$ cat src/rtl/meas_pkg.sv
// Shared types and default timing constants for the skew measurement strobe engine.
package meas_pkg;

    typedef enum logic [2:0] {
        IDLE,
        SETTLE,
        STROBE,
        CAPTURE,
        DONE
    } stb_state_t;

    localparam int STB_SETTLE_DEF = 8;
    localparam int STB_CAP_DEF    = 4;
    localparam int STB_NSAMP_DEF  = 5;

endpackage

$ cat src/rtl/sync_2ff.sv
// Generic 1-bit two-stage synchroniser for bringing an asynchronous level into clk_i.
module sync_2ff (
    input  logic clk_i,
    input  logic rst_i,
    input  logic d_i,
    output logic q_o
);

    logic meta_q;
    logic sync_q;

    always_ff @(posedge clk_i) begin
        if (rst_i) begin
            meta_q <= 1'b0;
            sync_q <= 1'b0;
        end else begin
            meta_q <= d_i;
            sync_q <= meta_q;
        end
    end

    assign q_o = sync_q;

endmodule

$ cat src/rtl/stb_sampler.sv
// Strobe-and-sample engine: settle, strobe, capture the synchronised comparator,
// repeat NUM_SAMPLES times and report a majority vote with a one-cycle valid pulse.
module stb_sampler
    import meas_pkg::*;
#(
    parameter int SETTLE_CYCLES = STB_SETTLE_DEF,
    parameter int CAP_DELAY     = STB_CAP_DEF,
    parameter int NUM_SAMPLES   = STB_NSAMP_DEF
) (
    input  logic       clk_i,
    input  logic       rst_i,
    input  logic       stb_req_i,
    output logic       stb_valid_o,
    output logic       cmp_result_o,
    output logic [7:0] ones_cnt_o,
    input  logic       cmp_i,
    output logic       stb_o,
    output logic       busy_o
);

    localparam int PHASE_MAX = (SETTLE_CYCLES > CAP_DELAY) ? SETTLE_CYCLES : CAP_DELAY;
    localparam int PW        = $clog2(PHASE_MAX + 1);

    localparam logic [PW-1:0] SETTLE_LAST = PW'(SETTLE_CYCLES - 1);
    localparam logic [PW-1:0] CAP_LAST    = PW'(CAP_DELAY - 1);
    localparam logic [7:0]    NS_LAST     = 8'(NUM_SAMPLES - 1);
    localparam logic [7:0]    HALF        = 8'(NUM_SAMPLES / 2);

    if ((NUM_SAMPLES < 1) || (NUM_SAMPLES > 255) || ((NUM_SAMPLES % 2) == 0)) begin : g_badNumSamples
        $error("stb_sampler: NUM_SAMPLES must be odd and within 1..255");
    end
    if (CAP_DELAY < 3) begin : g_badCapDelay
        $error("stb_sampler: CAP_DELAY must be at least 3");
    end
    if (SETTLE_CYCLES < 1) begin : g_badSettle
        $error("stb_sampler: SETTLE_CYCLES must be at least 1");
    end

    stb_state_t    state_q, state_d;
    logic [PW-1:0] phase_q, phase_d;
    logic [7:0]    sampleCnt_q, sampleCnt_d;
    logic [7:0]    onesCnt_q, onesCnt_d;
    logic [7:0]    onesOut_q, onesOut_d;
    logic          cmpResult_q, cmpResult_d;
    logic          stb_q, valid_q, busy_q;
    logic          cmpSync;
    logic [7:0]    onesNext;

    sync_2ff u_cmpSync (
        .clk_i (clk_i),
        .rst_i (rst_i),
        .d_i   (cmp_i),
        .q_o   (cmpSync)
    );

    // Results are published on the edge into DONE so they are already valid alongside stb_valid_o.
    always_comb begin
        state_d     = state_q;
        phase_d     = phase_q;
        sampleCnt_d = sampleCnt_q;
        onesCnt_d   = onesCnt_q;
        onesOut_d   = onesOut_q;
        cmpResult_d = cmpResult_q;
        onesNext    = onesCnt_q + {7'd0, cmpSync};

        case (state_q)
            IDLE: begin
                if (stb_req_i) begin
                    sampleCnt_d = 8'd0;
                    onesCnt_d   = 8'd0;
                    phase_d     = '0;
                    state_d     = SETTLE;
                end
            end
            SETTLE: begin
                if (phase_q == SETTLE_LAST) begin
                    phase_d = '0;
                    state_d = STROBE;
                end else begin
                    phase_d = phase_q + 1'b1;
                end
            end
            STROBE: begin
                phase_d = '0;
                state_d = CAPTURE;
            end
            CAPTURE: begin
                if (phase_q == CAP_LAST) begin
                    phase_d     = '0;
                    onesCnt_d   = onesNext;
                    sampleCnt_d = sampleCnt_q + 8'd1;
                    if (sampleCnt_q == NS_LAST) begin
                        onesOut_d   = onesNext;
                        cmpResult_d = (onesNext > HALF);
                        state_d     = DONE;
                    end else begin
                        state_d = SETTLE;
                    end
                end else begin
                    phase_d = phase_q + 1'b1;
                end
            end
            DONE: begin
                state_d = IDLE;
            end
            default: begin
                state_d = IDLE;
            end
        endcase
    end

    // Strobe, valid and busy are registered off the next state so they leave glitch-free flops.
    always_ff @(posedge clk_i) begin
        if (rst_i) begin
            state_q     <= IDLE;
            phase_q     <= '0;
            sampleCnt_q <= 8'd0;
            onesCnt_q   <= 8'd0;
            onesOut_q   <= 8'd0;
            cmpResult_q <= 1'b0;
            stb_q       <= 1'b0;
            valid_q     <= 1'b0;
            busy_q      <= 1'b0;
        end else begin
            state_q     <= state_d;
            phase_q     <= phase_d;
            sampleCnt_q <= sampleCnt_d;
            onesCnt_q   <= onesCnt_d;
            onesOut_q   <= onesOut_d;
            cmpResult_q <= cmpResult_d;
            stb_q       <= (state_d == STROBE);
            valid_q     <= (state_d == DONE);
            busy_q      <= (state_d != IDLE);
        end
    end

    assign stb_o        = stb_q;
    assign stb_valid_o  = valid_q;
    assign busy_o       = busy_q;
    assign ones_cnt_o   = onesOut_q;
    assign cmp_result_o = cmpResult_q;

endmodule

$ cat config.mk
export PLATFORM = asap7
export DESIGN_NAME = stb_sampler
export DESIGN_NICKNAME = d
export VERILOG_FILES = /design/src/rtl/meas_pkg.sv /design/src/rtl/sync_2ff.sv /design/src/rtl/stb_sampler.sv
export SDC_FILE = /design/constraint.sdc
export NUM_CORES = 1
export LEC_CHECK = 0
export BUFFER_PORTS_ARGS = -buffer_cell BUFx2_ASAP7_75t_R
export CORE_AREA = 1 1 9.3 9.5
export CORNER = BC
export CTS_CLUSTER_DIAMETER = 8
export DETAILED_ROUTE_END_ITERATION = 6
export DIE_AREA = 0 0 10.3 10.5
export SLEW_MARGIN = 20
export SYNTH_ARGS = -nofsm -noshare
export SYNTH_HDL_FRONTEND = slang
export SYNTH_SLANG_ARGS = --single-unit
$ cat constraint.sdc
# times in ps, capacitances in fF
create_clock -name clk_i -period 200 [get_ports clk_i]
set_input_delay 40 -clock clk_i [delete_from_list [all_inputs] [get_ports clk_i]]
set_output_delay 40 -clock clk_i [all_outputs]
set_load 5 [all_outputs]
# [After elaboration in Yosys (flattened, before gate mapping)]
# Index checks and enable logic that the tools add are counted.
[word_totals] register_bits=37 out_inout_bits=12 inputBits=4 word_cells=46
[classes] magnitude_cmp=1 reduce_logical=7 n_eq_ne=10 n_mux=14 n_addsub=3
[op_table] operator="$pmux W8 S2" count=2
[op_table] operator="$mux W8" count=3
[op_table] operator="$pmux W4 S4" count=1
[op_table] operator="$mux W3" count=4
[op_table] operator="$mux W4" count=3
[op_table] operator="$pmux W3 S4" count=1
[op_table] operator="$eq A3 B2 Y1 const B" count=3
[op_table] operator="$add A8 B1 Y8" count=1
[op_table] operator="$add A8 B1 Y8 const B" count=1
[op_table] operator="$eq A8 B3 Y1 const B" count=1
[op_table] operator="$gt A8 B2 Y1 const B" count=1
[op_table] operator="$reduce_and A3 Y1" count=2
[op_table] operator="$add A4 B1 Y4 const B" count=1
[op_table] operator="$eq A4 B2 Y1 const B" count=1
[op_table] operator="$eq A4 B3 Y1 const B" count=1
[op_table] operator="$ne A2 B2 Y1 const B" count=2
[op_table] operator="$reduce_bool A4 Y1" count=1
[op_table] operator="$eq A3 B1 Y1 const B" count=1
[op_table] operator="$eq A3 B3 Y1 const B" count=1
[op_table] operator="$logic_not A3 Y1" count=1
[op_table] operator="$reduce_bool A3 Y1" count=1
[op_table] operator="$reduce_and A2 Y1" count=1
[op_table] operator="$reduce_bool A2 Y1" count=1

# [Longest topological paths before layout]
# Gate-level depths: netlist of the first run.
[logic_depth] depth_word=5 ltp_mapped=7 ltp_nobuf=5

# [Hierarchy]
# A second synthesis of the first run with hierarchy kept.
[hier_totals] cells_unflattened=211 hier_area_um2=27.279
[by_module_without_submodules] module="stb_sampler" area_each_um2=26.361 seq_area_each_um2=9.914 cells_per_inst=205 instances=1
[by_module_without_submodules] module="sync_2ff" area_each_um2=0.919 seq_area_each_um2=0.583 cells_per_inst=6 instances=1

# [Worst setup path before layout of the first run]
# OpenSTA, ideal clock, no wires.
[synth_timing] path_type="flip-flop to flip-flop" from="register phase_q[0]" to="register sampleCnt_q[3]" t_arrival_ps=191.2 path_slack_ps=-6.2 t_required_ps=185.0 path_buffers=1 setup_time_ps=15.0 path_stages_with_launch=7 synth_period_minus_slack_ps=206.2 cell_sequence="DFFHQNx1 -> OR2x2 -> OR5x1 -> BUFx2 -> AO21x1 -> XOR2x2 -> AND2x2"
[synth_via] elab_chain_cells=3
[synth_lines] item="start: declaration" line_no="stb_sampler.sv:40" source="logic [PW-1:0] phase_q, phase_d;"
[synth_lines] item="start signal: assignment" line_no="stb_sampler.sv:126" source="phase_q <= phase_d;"
[synth_lines] item="$eq A4 B2 Y1" line_no="stb_sampler.sv:88" source="if (phase_q == CAP_LAST) begin"
[synth_lines] item="$ne A2 B2 Y1 (no line)"
[synth_lines] item="$reduce_and A3 Y1 (no line)"
[synth_lines] item="end signal: assignment" line_no="stb_sampler.sv:127" source="sampleCnt_q <= sampleCnt_d;"
[synth_lines] item="end: declaration" line_no="stb_sampler.sv:41" source="logic [7:0] sampleCnt_q, sampleCnt_d;"
# Every way passes these cells.
# A chain may end at the register's enable or synchronous reset.

# [Worst setup path in the final report of the first run]
[layout_timing] from="register phase_q[3]" to="register sampleCnt_q[5]"
# The elaborated chain is that of the path after synthesis.

==> flow_summary.toml, run 1 <==
[synthesis]
syn_area_um2 = 26.6
synth_top_cell_by_area = "DFFHQNx1"
syn_inst = 207
async_reset_ff_frac = 0
yosysSeqAreaShare = 0.394
synth-seq-cells = 36
yosysUniqueCellTypes = 29
synth_area_per_cell_um2 = 0.129
synth_nets = 211
synth_top_area_share = 0.394
yosysWarnings = 1
ys.flop_type = "DFFHQNx1"
synth_area_leaders = "DFFHQNx1 39%, AO21x1 5.6%, OA211x2 4.4%"

[global_routing]
grt-ovfl-total = 0
grt_pass1_wl_um = 760
grt_max_degree = 22
track_usage = 0.0533
grt_pass1_vias = 1740

[layout]
layout_commonest_cell = "DFFHQNx1"
drive_above_1_share = 0.383
stdcell_count = 305
diodes = 0
nets = 246
utilization = 0.459
final_cell_mix = "35 x DFFHQNx1, 25 x INVx1, 23 x BUFx3"
syn2layout_area_growth_pct = 19.1

[drt]
routed_wl_um = 450
viasPerCell = 6.10
via_count = 1859
m4_length_um = 31
drt-m2-wl_um = 193
drc_errors = 0
dr.pass1.iters = 3
drtIter0Drc = 39
routedWlPerCell_um = 1.48
postRouteAntennaNets = 0
wl_m3_um = 215

[timing]
rsz0062_at_grt = "false"
hold_viol = 0
drv_slew = 0
fin_crit_sh = 0.965
tightest_slew_ps = 93.6
hold_ws_ps = 9.57
slew_headroom = 0.707
finalClockSkew_ps = 3.63
report.final.setup_viol = 0
min_period_ps = 193
clock.fmax_ghz = 5.18

[run]
drv_cap = 0

[clocking]
cts-root-buf = "BUFx2"
cts_hold_buf = 0
cts_buffers = 5
cts_buffer_depth = 2
clock-sinks = 36
clk_latency_ps = 39
cts_resized = 0
cts_tree = "built"
htree_levels = 2
clk_pin_slew_ps = 27
cts_setup_buffers = 0

[placement]
dp_hpwl_um = 328
gp_congestion = 0.531
dp_cells = 297
io_buffers = 15

[critical_path]
arrival_ps = 225
worstPathRequired_ps = 232
crit_slowest_cell = "OR5x1"
endpoint_kind = "flip-flop"
cpLargestDelayFamily = "simple AND/OR/NAND/NOR gates"
crit_fanout = 7
critPathKind = "reg2reg"
crit_chain = "NAND2x1 -> OR5x1 -> AO21x1 -> XOR2x2 -> AND2x2"
cp-start-kind = "flip-flop"
max_stage_delay_ps = 52
path_buf_inv = 0

[power]
pwr_density_cell_mw_per_mm2 = 17300
leakagePower_uw = 0.0218
irDropWorstVdd_mv = 4.78

[floorplan]
rows = 31
die_x_um = 10.3
die-area_um2 = 108
core_um2 = 69.2
start_util = 0.385
ios = 16
die_y_um = 10.5

[worst_hold_path]
hold_class = "in2reg"

[run_status]
status = "completed"
registers in the layout, summed over array words and instances, names as in the netlist:
register,cells
stb_o,1
busy_o,1
sampleCnt_q,8
u_cmpSync.q_o,1
phase_q,4
state_q,3
onesCnt_q,8
cmp_result_o,1
ones_cnt_o,8
u_cmpSync.meta_q,1
final cells by class:
type	instances	area [um^2]
Fill cell	356	37.4
Multi-Input combinational cell	136	14.1
Sequential cell	36	10.5
Timing Repair Buffer	38	3.11
Tap cell	62	1.81
Inverter	25	1.09
Clock buffer	7	1.04
Clock inverter	1	0.0729
synth_stat cells, types with 2 or more instances:
master and number:
XOR2x2 7, BUFx2 7, AND3x1 11, AND4x1 3
OAI21x1 4, OR3x1 12, OR4x1 4, NAND2x1 10
BUFx6f 3, XNOR2x2 3, INVx1 25, AO21x1 17
OR5x1 3, AOI21x1 8, OA21x2 6, AND2x2 12
NOR2x1 10, OA211x2 10, AND5x1 3, OAI22x1 2
DFFHQNx1 36, OR2x2 4
through the flow:
step           area [um^2]  setup TNS, ps  power, uW  setup WS, ps
5_1_grt               31.7              0        560          2.83
6_report              31.7              0        547          7.08
4_1_cts               31.7              0        551          8.06
3_5_place_dp          30.6              0        321          6.74
2_1_floorplan         26.7          -3.09        312         -1.89
3_3_place_gp          30.6              0        320          8.42
worst register-to-register path, stage by stage, from the launching register on:
cell and delay, ps:
DFFHQNx1 51, NAND2x1 11, OR5x1 52, AO21x1 31, XOR2x2 27, AND2x2 14
metal layers:
metal | global-route usage | part of all wire
M7 | 0 | 0
M6 | 0 | 0
M5 | 0.0156 | 0.022
M4 | 0.0198 | 0.069
M3 | 0.101 | 0.48
M2 | 0.123 | 0.43
final timing paths:
| path | startpoint | end | slack (ps) | cells past startpoint |
|---|---|---|---|---|
| setup / recovery | phase_q[3]$_SDFFE_PP0P_ | sampleCnt_q[5]$_SDFFE_PP0P_ | 7 | 5 |
| hold / removal | cmp_i | u_cmpSync.meta_q$_SDFF_PP0_ | 10 | 2 |
| setup reg to reg | phase_q[3]$_SDFFE_PP0P_ | sampleCnt_q[5]$_SDFFE_PP0P_ | 7 | 5 |
| hold reg to reg | u_cmpSync.meta_q$_SDFF_PP0_ | u_cmpSync.q_o$_SDFF_PP0_ | 35 | 1 |
where the power goes:
part / switching, uW / leakage, uW / internal [uW] / total (uW)
Clock: 101 / 0.000951 / 137 / 238
Combinational: 20.1 / 0.0149 / 14.6 / 34.7
Sequential: 2.33 / 0.00596 / 272 / 275
Total: 124 / 0.0218 / 424 / 547
cells by family (layout without fill, tap and decap cells):
family,after synthesis,count (layout),synth area share
simple gates,76,76,0.266
compound gates,50,50,0.203
flops,36,36,0.394
buf+inv,35,71,0.0766
xor+xnor,10,10,0.0602
(Power assumes the default switching activity.)
==> inputs of run 2 (changes only) <==
--- a/config.mk
+++ b/config.mk
@@ -11,6 +11,7 @@
 export CTS_CLUSTER_DIAMETER = 8
 export DETAILED_ROUTE_END_ITERATION = 6
 export DIE_AREA = 0 0 10.3 10.5
+export PLACE_DENSITY = 0.7
 export SLEW_MARGIN = 20
 export SYNTH_ARGS = -nofsm -noshare
 export SYNTH_HDL_FRONTEND = slang
==> flow_summary.toml, run 2 (synthesis results as in run 1) <==
[global_routing]
grt_pass1_vias = 1772
grt_max_degree = 22
grt-ovfl-total = 0
track_usage = 0.0533
grt_pass1_wl_um = 759

[layout]
diodes = 0
final_cell_mix = "35 x DFFHQNx1, 25 x INVx1, 24 x BUFx3"
nets = 248
drive_above_1_share = 0.388
syn2layout_area_growth_pct = 19.3
utilization = 0.460
nFillCells = 373
layout_commonest_cell = "DFFHQNx1"
fin_area_um2 = 31.8

[placement]
dpl_cell_area_um2 = 30.9
io_buffers = 15
dp_hpwl_um = 324
gp_congestion = 0.561

[timing]
drv_slew = 0
slew_headroom = 0.699
finalClockSkew_ps = 3.56
fin_crit_sh = 0.940
tightest_slew_ps = 96.3
report.final.setup_viol = 0
tns_ps = 0
hold_viol = 0
clock.fmax_ghz = 5.32
hold_ws_ps = 9.94
rsz0062_at_grt = "false"
min_period_ps = 188

[power]
p_sw_uw = 124
switching_share = 0.239
leakagePower_uw = 0.0221
power_uw = 517
internal_power_uw = 393
combinationalPowerShare = 0.068
clock_power_share = 0.400
pwr_density_cell_mw_per_mm2 = 16300
seqPwrFrac = 0.532
irDropWorstVdd_mv = 3.89

[critical_path]
cp-start-kind = "flip-flop"
worstPathRequired_ps = 234
max_stage_delay_ps = 46
path_buf_inv = 0
critPathKind = "reg2reg"
crit_chain = "OR5x2 -> OR4x1 -> XOR2x2 -> OR5x1 -> AND3x2"
arrival_ps = 222
crit_slowest_cell = "DFFHQNx2"
endpoint_kind = "flip-flop"
cpLargestDelayFamily = "simple AND/OR/NAND/NOR gates"
crit_fanout = 4

[clocking]
cts_buffers = 5
htree_levels = 2
cts_hold_buf = 0
cts_resized = 0
cts_tree = "built"
cts_setup_buffers = 0
clk_pin_slew_ps = 28
clock-sinks = 36
cts-root-buf = "BUFx2"
cts_buffer_depth = 2
clk_latency_ps = 39

[drt]
drtIter0Drc = 60
routedWlPerCell_um = 1.44
via_count = 1863
routed_wl_um = 441
drc_errors = 0
dr.pass1.iters = 2
viasPerCell = 6.07
postRouteAntennaNets = 0

[run_status]
status = "completed"

[floorplan]
start_util = 0.385
rows = 31
die-area_um2 = 108
die_x_um = 10.3
die_y_um = 10.5
ios = 16
core_um2 = 69.2

[run]
drv_cap = 0

[worst_hold_path]
hold_class = "in2reg"
==> run 2: changes by cell type in the layout (fill, tap and decap cells not counted), sizes merged <==
cell / change
BUF: +2
==> run 2: stage by stage <==
stage,instances,worst slack (ps)
6_report,307,11.9
3_5_place_dp,299,9.03
2_1_floorplan,207,-1.89
3_3_place_gp,299,11.2
4_1_cts,307,12.4
5_1_grt,307,7.85
==> run 2: final timing paths <==
check	startpoint	endpoint	slack (ps)	cells past startpoint
worst min-delay path	cmp_i	u_cmpSync.meta_q$_SDFF_PP0_	10	2
worst max-delay path	onesCnt_q[0]$_SDFFE_PP0P_	cmp_result_o$_SDFFE_PP0P_	12	5
worst min register to register	u_cmpSync.meta_q$_SDFF_PP0_	u_cmpSync.q_o$_SDFF_PP0_	34	1
worst max register to register	onesCnt_q[0]$_SDFFE_PP0P_	cmp_result_o$_SDFFE_PP0P_	12	5
==> run 2: final cells by class <==
type,count,area [um^2],share of cell area
repair buffers,40,3.34,0.105
clock inverters,1,0.102,0.00321
flip-flops and latches,36,10.5,0.331
inverters,25,1.09,0.0344
multi-input cells,136,14.1,0.444
clock buffers,7,0.831,0.0261
well taps,62,1.81,0.0569
==> run 2: layer usage <==
layer | share of wire | track usage | up-vias | wire length, um
M1 | - | - | 785 | -
M2 | 0.42 | 0.117 | 988 | 187
M3 | 0.49 | 0.107 | 78 | 214
M4 | 0.066 | 0.0151 | 12 | 29
M5 | 0.023 | 0.0203 | 0 | 10
M6 | 0 | 0 | 0 | 0
M7 | 0 | 0 | - | 0
==> run 2: power groups by stage <==
stage / registers (uW) / logic, uW / clock network [uW]
after floorplan: 286 / 26.0 / 0
after global placement: 286 / 34.8 / 0
after CTS: 275 / 35.1 / 208
after global routing: 275 / 36.6 / 218
final: 275 / 35.0 / 207
after detailed placement: 286 / 34.9 / 0
==> inputs of run 3 (changes only) <==
--- a/config.mk
+++ b/config.mk
@@ -5,13 +5,13 @@
 export SDC_FILE = /design/constraint.sdc
 export NUM_CORES = 1
 export LEC_CHECK = 0
-export BUFFER_PORTS_ARGS = -buffer_cell BUFx2_ASAP7_75t_R
 export CORE_AREA = 1 1 9.3 9.5
 export CORNER = BC
 export CTS_CLUSTER_DIAMETER = 8
 export DETAILED_ROUTE_END_ITERATION = 6
 export DIE_AREA = 0 0 10.3 10.5
-export PLACE_DENSITY = 0.7
+export DONT_BUFFER_PORTS = 1
+export PLACE_DENSITY = 0.68
 export SLEW_MARGIN = 20
 export SYNTH_ARGS = -nofsm -noshare
 export SYNTH_HDL_FRONTEND = slang
==> flow_summary.toml, run 3 (synthesis results as in run 1) <==
[timing]
tightest_slew_ps = 96.1
clock.fmax_ghz = 5.21
min_period_ps = 192
finalClockSkew_ps = 3.51
report.final.setup_viol = 0
hold_ws_ps = 10.6
drv_slew = 0
slew_headroom = 0.700
rsz0062_at_grt = "false"
hold_viol = 0
fin_crit_sh = 0.959

[clocking]
clk_latency_ps = 40
clk_pin_slew_ps = 26
cts_resized = 0
cts_buffers = 5
clock-sinks = 36
cts-root-buf = "BUFx2"
cts_hold_buf = 3
htree_levels = 2
cts_buffer_depth = 2
cts_tree = "built"
cts_setup_buffers = 0

[floorplan]
die_x_um = 10.3
die-area_um2 = 108
die_y_um = 10.5
rows = 31
core_um2 = 69.2
ios = 16
start_util = 0.385

[placement]
io_buffers = 0
dp_hpwl_um = 335
gp_congestion = 0.547

[layout]
drive_above_1_share = 0.356
nets = 236
nFillCells = 350
diodes = 0
syn2layout_area_growth_pct = 16.9
final_cell_mix = "35 x DFFHQNx1, 25 x INVx1, 23 x BUFx3"
layout_commonest_cell = "DFFHQNx1"

[power]
combinationalPowerShare = 0.060
clock_power_share = 0.434
pwr_density_cell_mw_per_mm2 = 17400
p_sw_uw = 121
leakagePower_uw = 0.0216
internal_power_uw = 423
seqPwrFrac = 0.506
switching_share = 0.222
irDropWorstVdd_mv = 5.79
power_uw = 543

[critical_path]
r2r_end = "sampleCnt_q[3]$_SDFFE_PP0P_"
cp-start-kind = "flip-flop"
endpoint_kind = "flip-flop"
critPathKind = "reg2reg"
timing.rr.start = "phase_q[1]$_SDFFE_PP0P_"
worstPathRequired_ps = 232
arrival_ps = 224
crit_fanout = 6
r2r_setup_slack_ps = 8
r2r_cells = 5

[drt]
postRouteAntennaNets = 0
drtIter0Drc = 42
routedWlPerCell_um = 1.54
viasPerCell = 6.26
routed_wl_um = 455
drc_errors = 0
via_count = 1848
dr.pass1.iters = 3

[global_routing]
grt_pass1_wl_um = 756
grt_pass1_vias = 1694
grt-ovfl-total = 0
grt_max_degree = 22
track_usage = 0.0541

[worst_hold_path]
hold_class = "in2reg"
hold_depth = 2
holdCritStartpoint = "cmp_i"
hold_path_end = "u_cmpSync.meta_q$_SDFF_PP0_"

[run_status]
status = "completed"

[run]
drv_cap = 0
-- run 3: critical path, stage by stage, from the launching register on --
cell and delay, ps:
DFFHQNx1 41, OR2x2 23, OR5x1 49, AO21x1 29
XOR2x2 27, AND2x2 14
-- run 3: area by class of cell --
cell class	instances	area [um^2]	share of cell area
Multi-Input combinational cell	136	14.1	0.453
Clock buffer	7	1.04	0.0332
Tap cell	62	1.81	0.0581
Clock inverter	1	0.0729	0.00234
Inverter	25	1.09	0.0351
Timing Repair Buffer	28	2.52	0.0810
Sequential cell	36	10.5	0.338
-- run 3: worst max path at each step --
stage	from	to	depth (start not counted)	slack, ps
after floorplan	onesCnt_q[0]$_SDFFE_PP0P_	cmp_result_o$_SDFFE_PP0P_	5	-2
after global placement	phase_q[0]$_SDFFE_PP0P_	sampleCnt_q[5]$_SDFFE_PP0P_	5	9
after detailed placement	phase_q[1]$_SDFFE_PP0P_	sampleCnt_q[5]$_SDFFE_PP0P_	5	8
after CTS	phase_q[1]$_SDFFE_PP0P_	sampleCnt_q[5]$_SDFFE_PP0P_	5	9
after global routing	phase_q[1]$_SDFFE_PP0P_	sampleCnt_q[3]$_SDFFE_PP0P_	5	3
final	phase_q[1]$_SDFFE_PP0P_	sampleCnt_q[3]$_SDFFE_PP0P_	5	8
-- run 3: power groups by stage --
stage                     clock network [uW]  logic, uW  registers, uW
after floorplan                            0       26.0            286
final                                    236       32.7            275
after detailed placement                   0       29.6            286
after CTS                                237       32.8            275
after global routing                     246       34.3            275
after global placement                     0       29.4            286
-- run 3: metal layers --
metal / track usage / wire length [um] / up-vias / part of all wire
M6: 0 / 0 / 0 / 0
M1: - / - / 761 / -
M5: 0.0187 / 11 / 0 / 0.024
M2: 0.117 / 183 / 1006 / 0.40
M7: 0 / 0 / - / 0
M4: 0.0206 / 38 / 12 / 0.084
M3: 0.107 / 221 / 69 / 0.49
-- run 3: per-stage QoR --
step	cells	worst slack (ps)	setup TNS [ps]	cell area [um^2]	util
2_1_floorplan	207	-1.89	-3.09	26.7	-
3_3_place_gp	284	8.94	0	29.8	0.431
3_5_place_dp	284	8.31	0	29.8	0.431
4_1_cts	295	8.55	0	31.1	0.450
5_1_grt	295	3.38	0	31.1	0.450
6_report	295	8.12	0	31.1	0.450
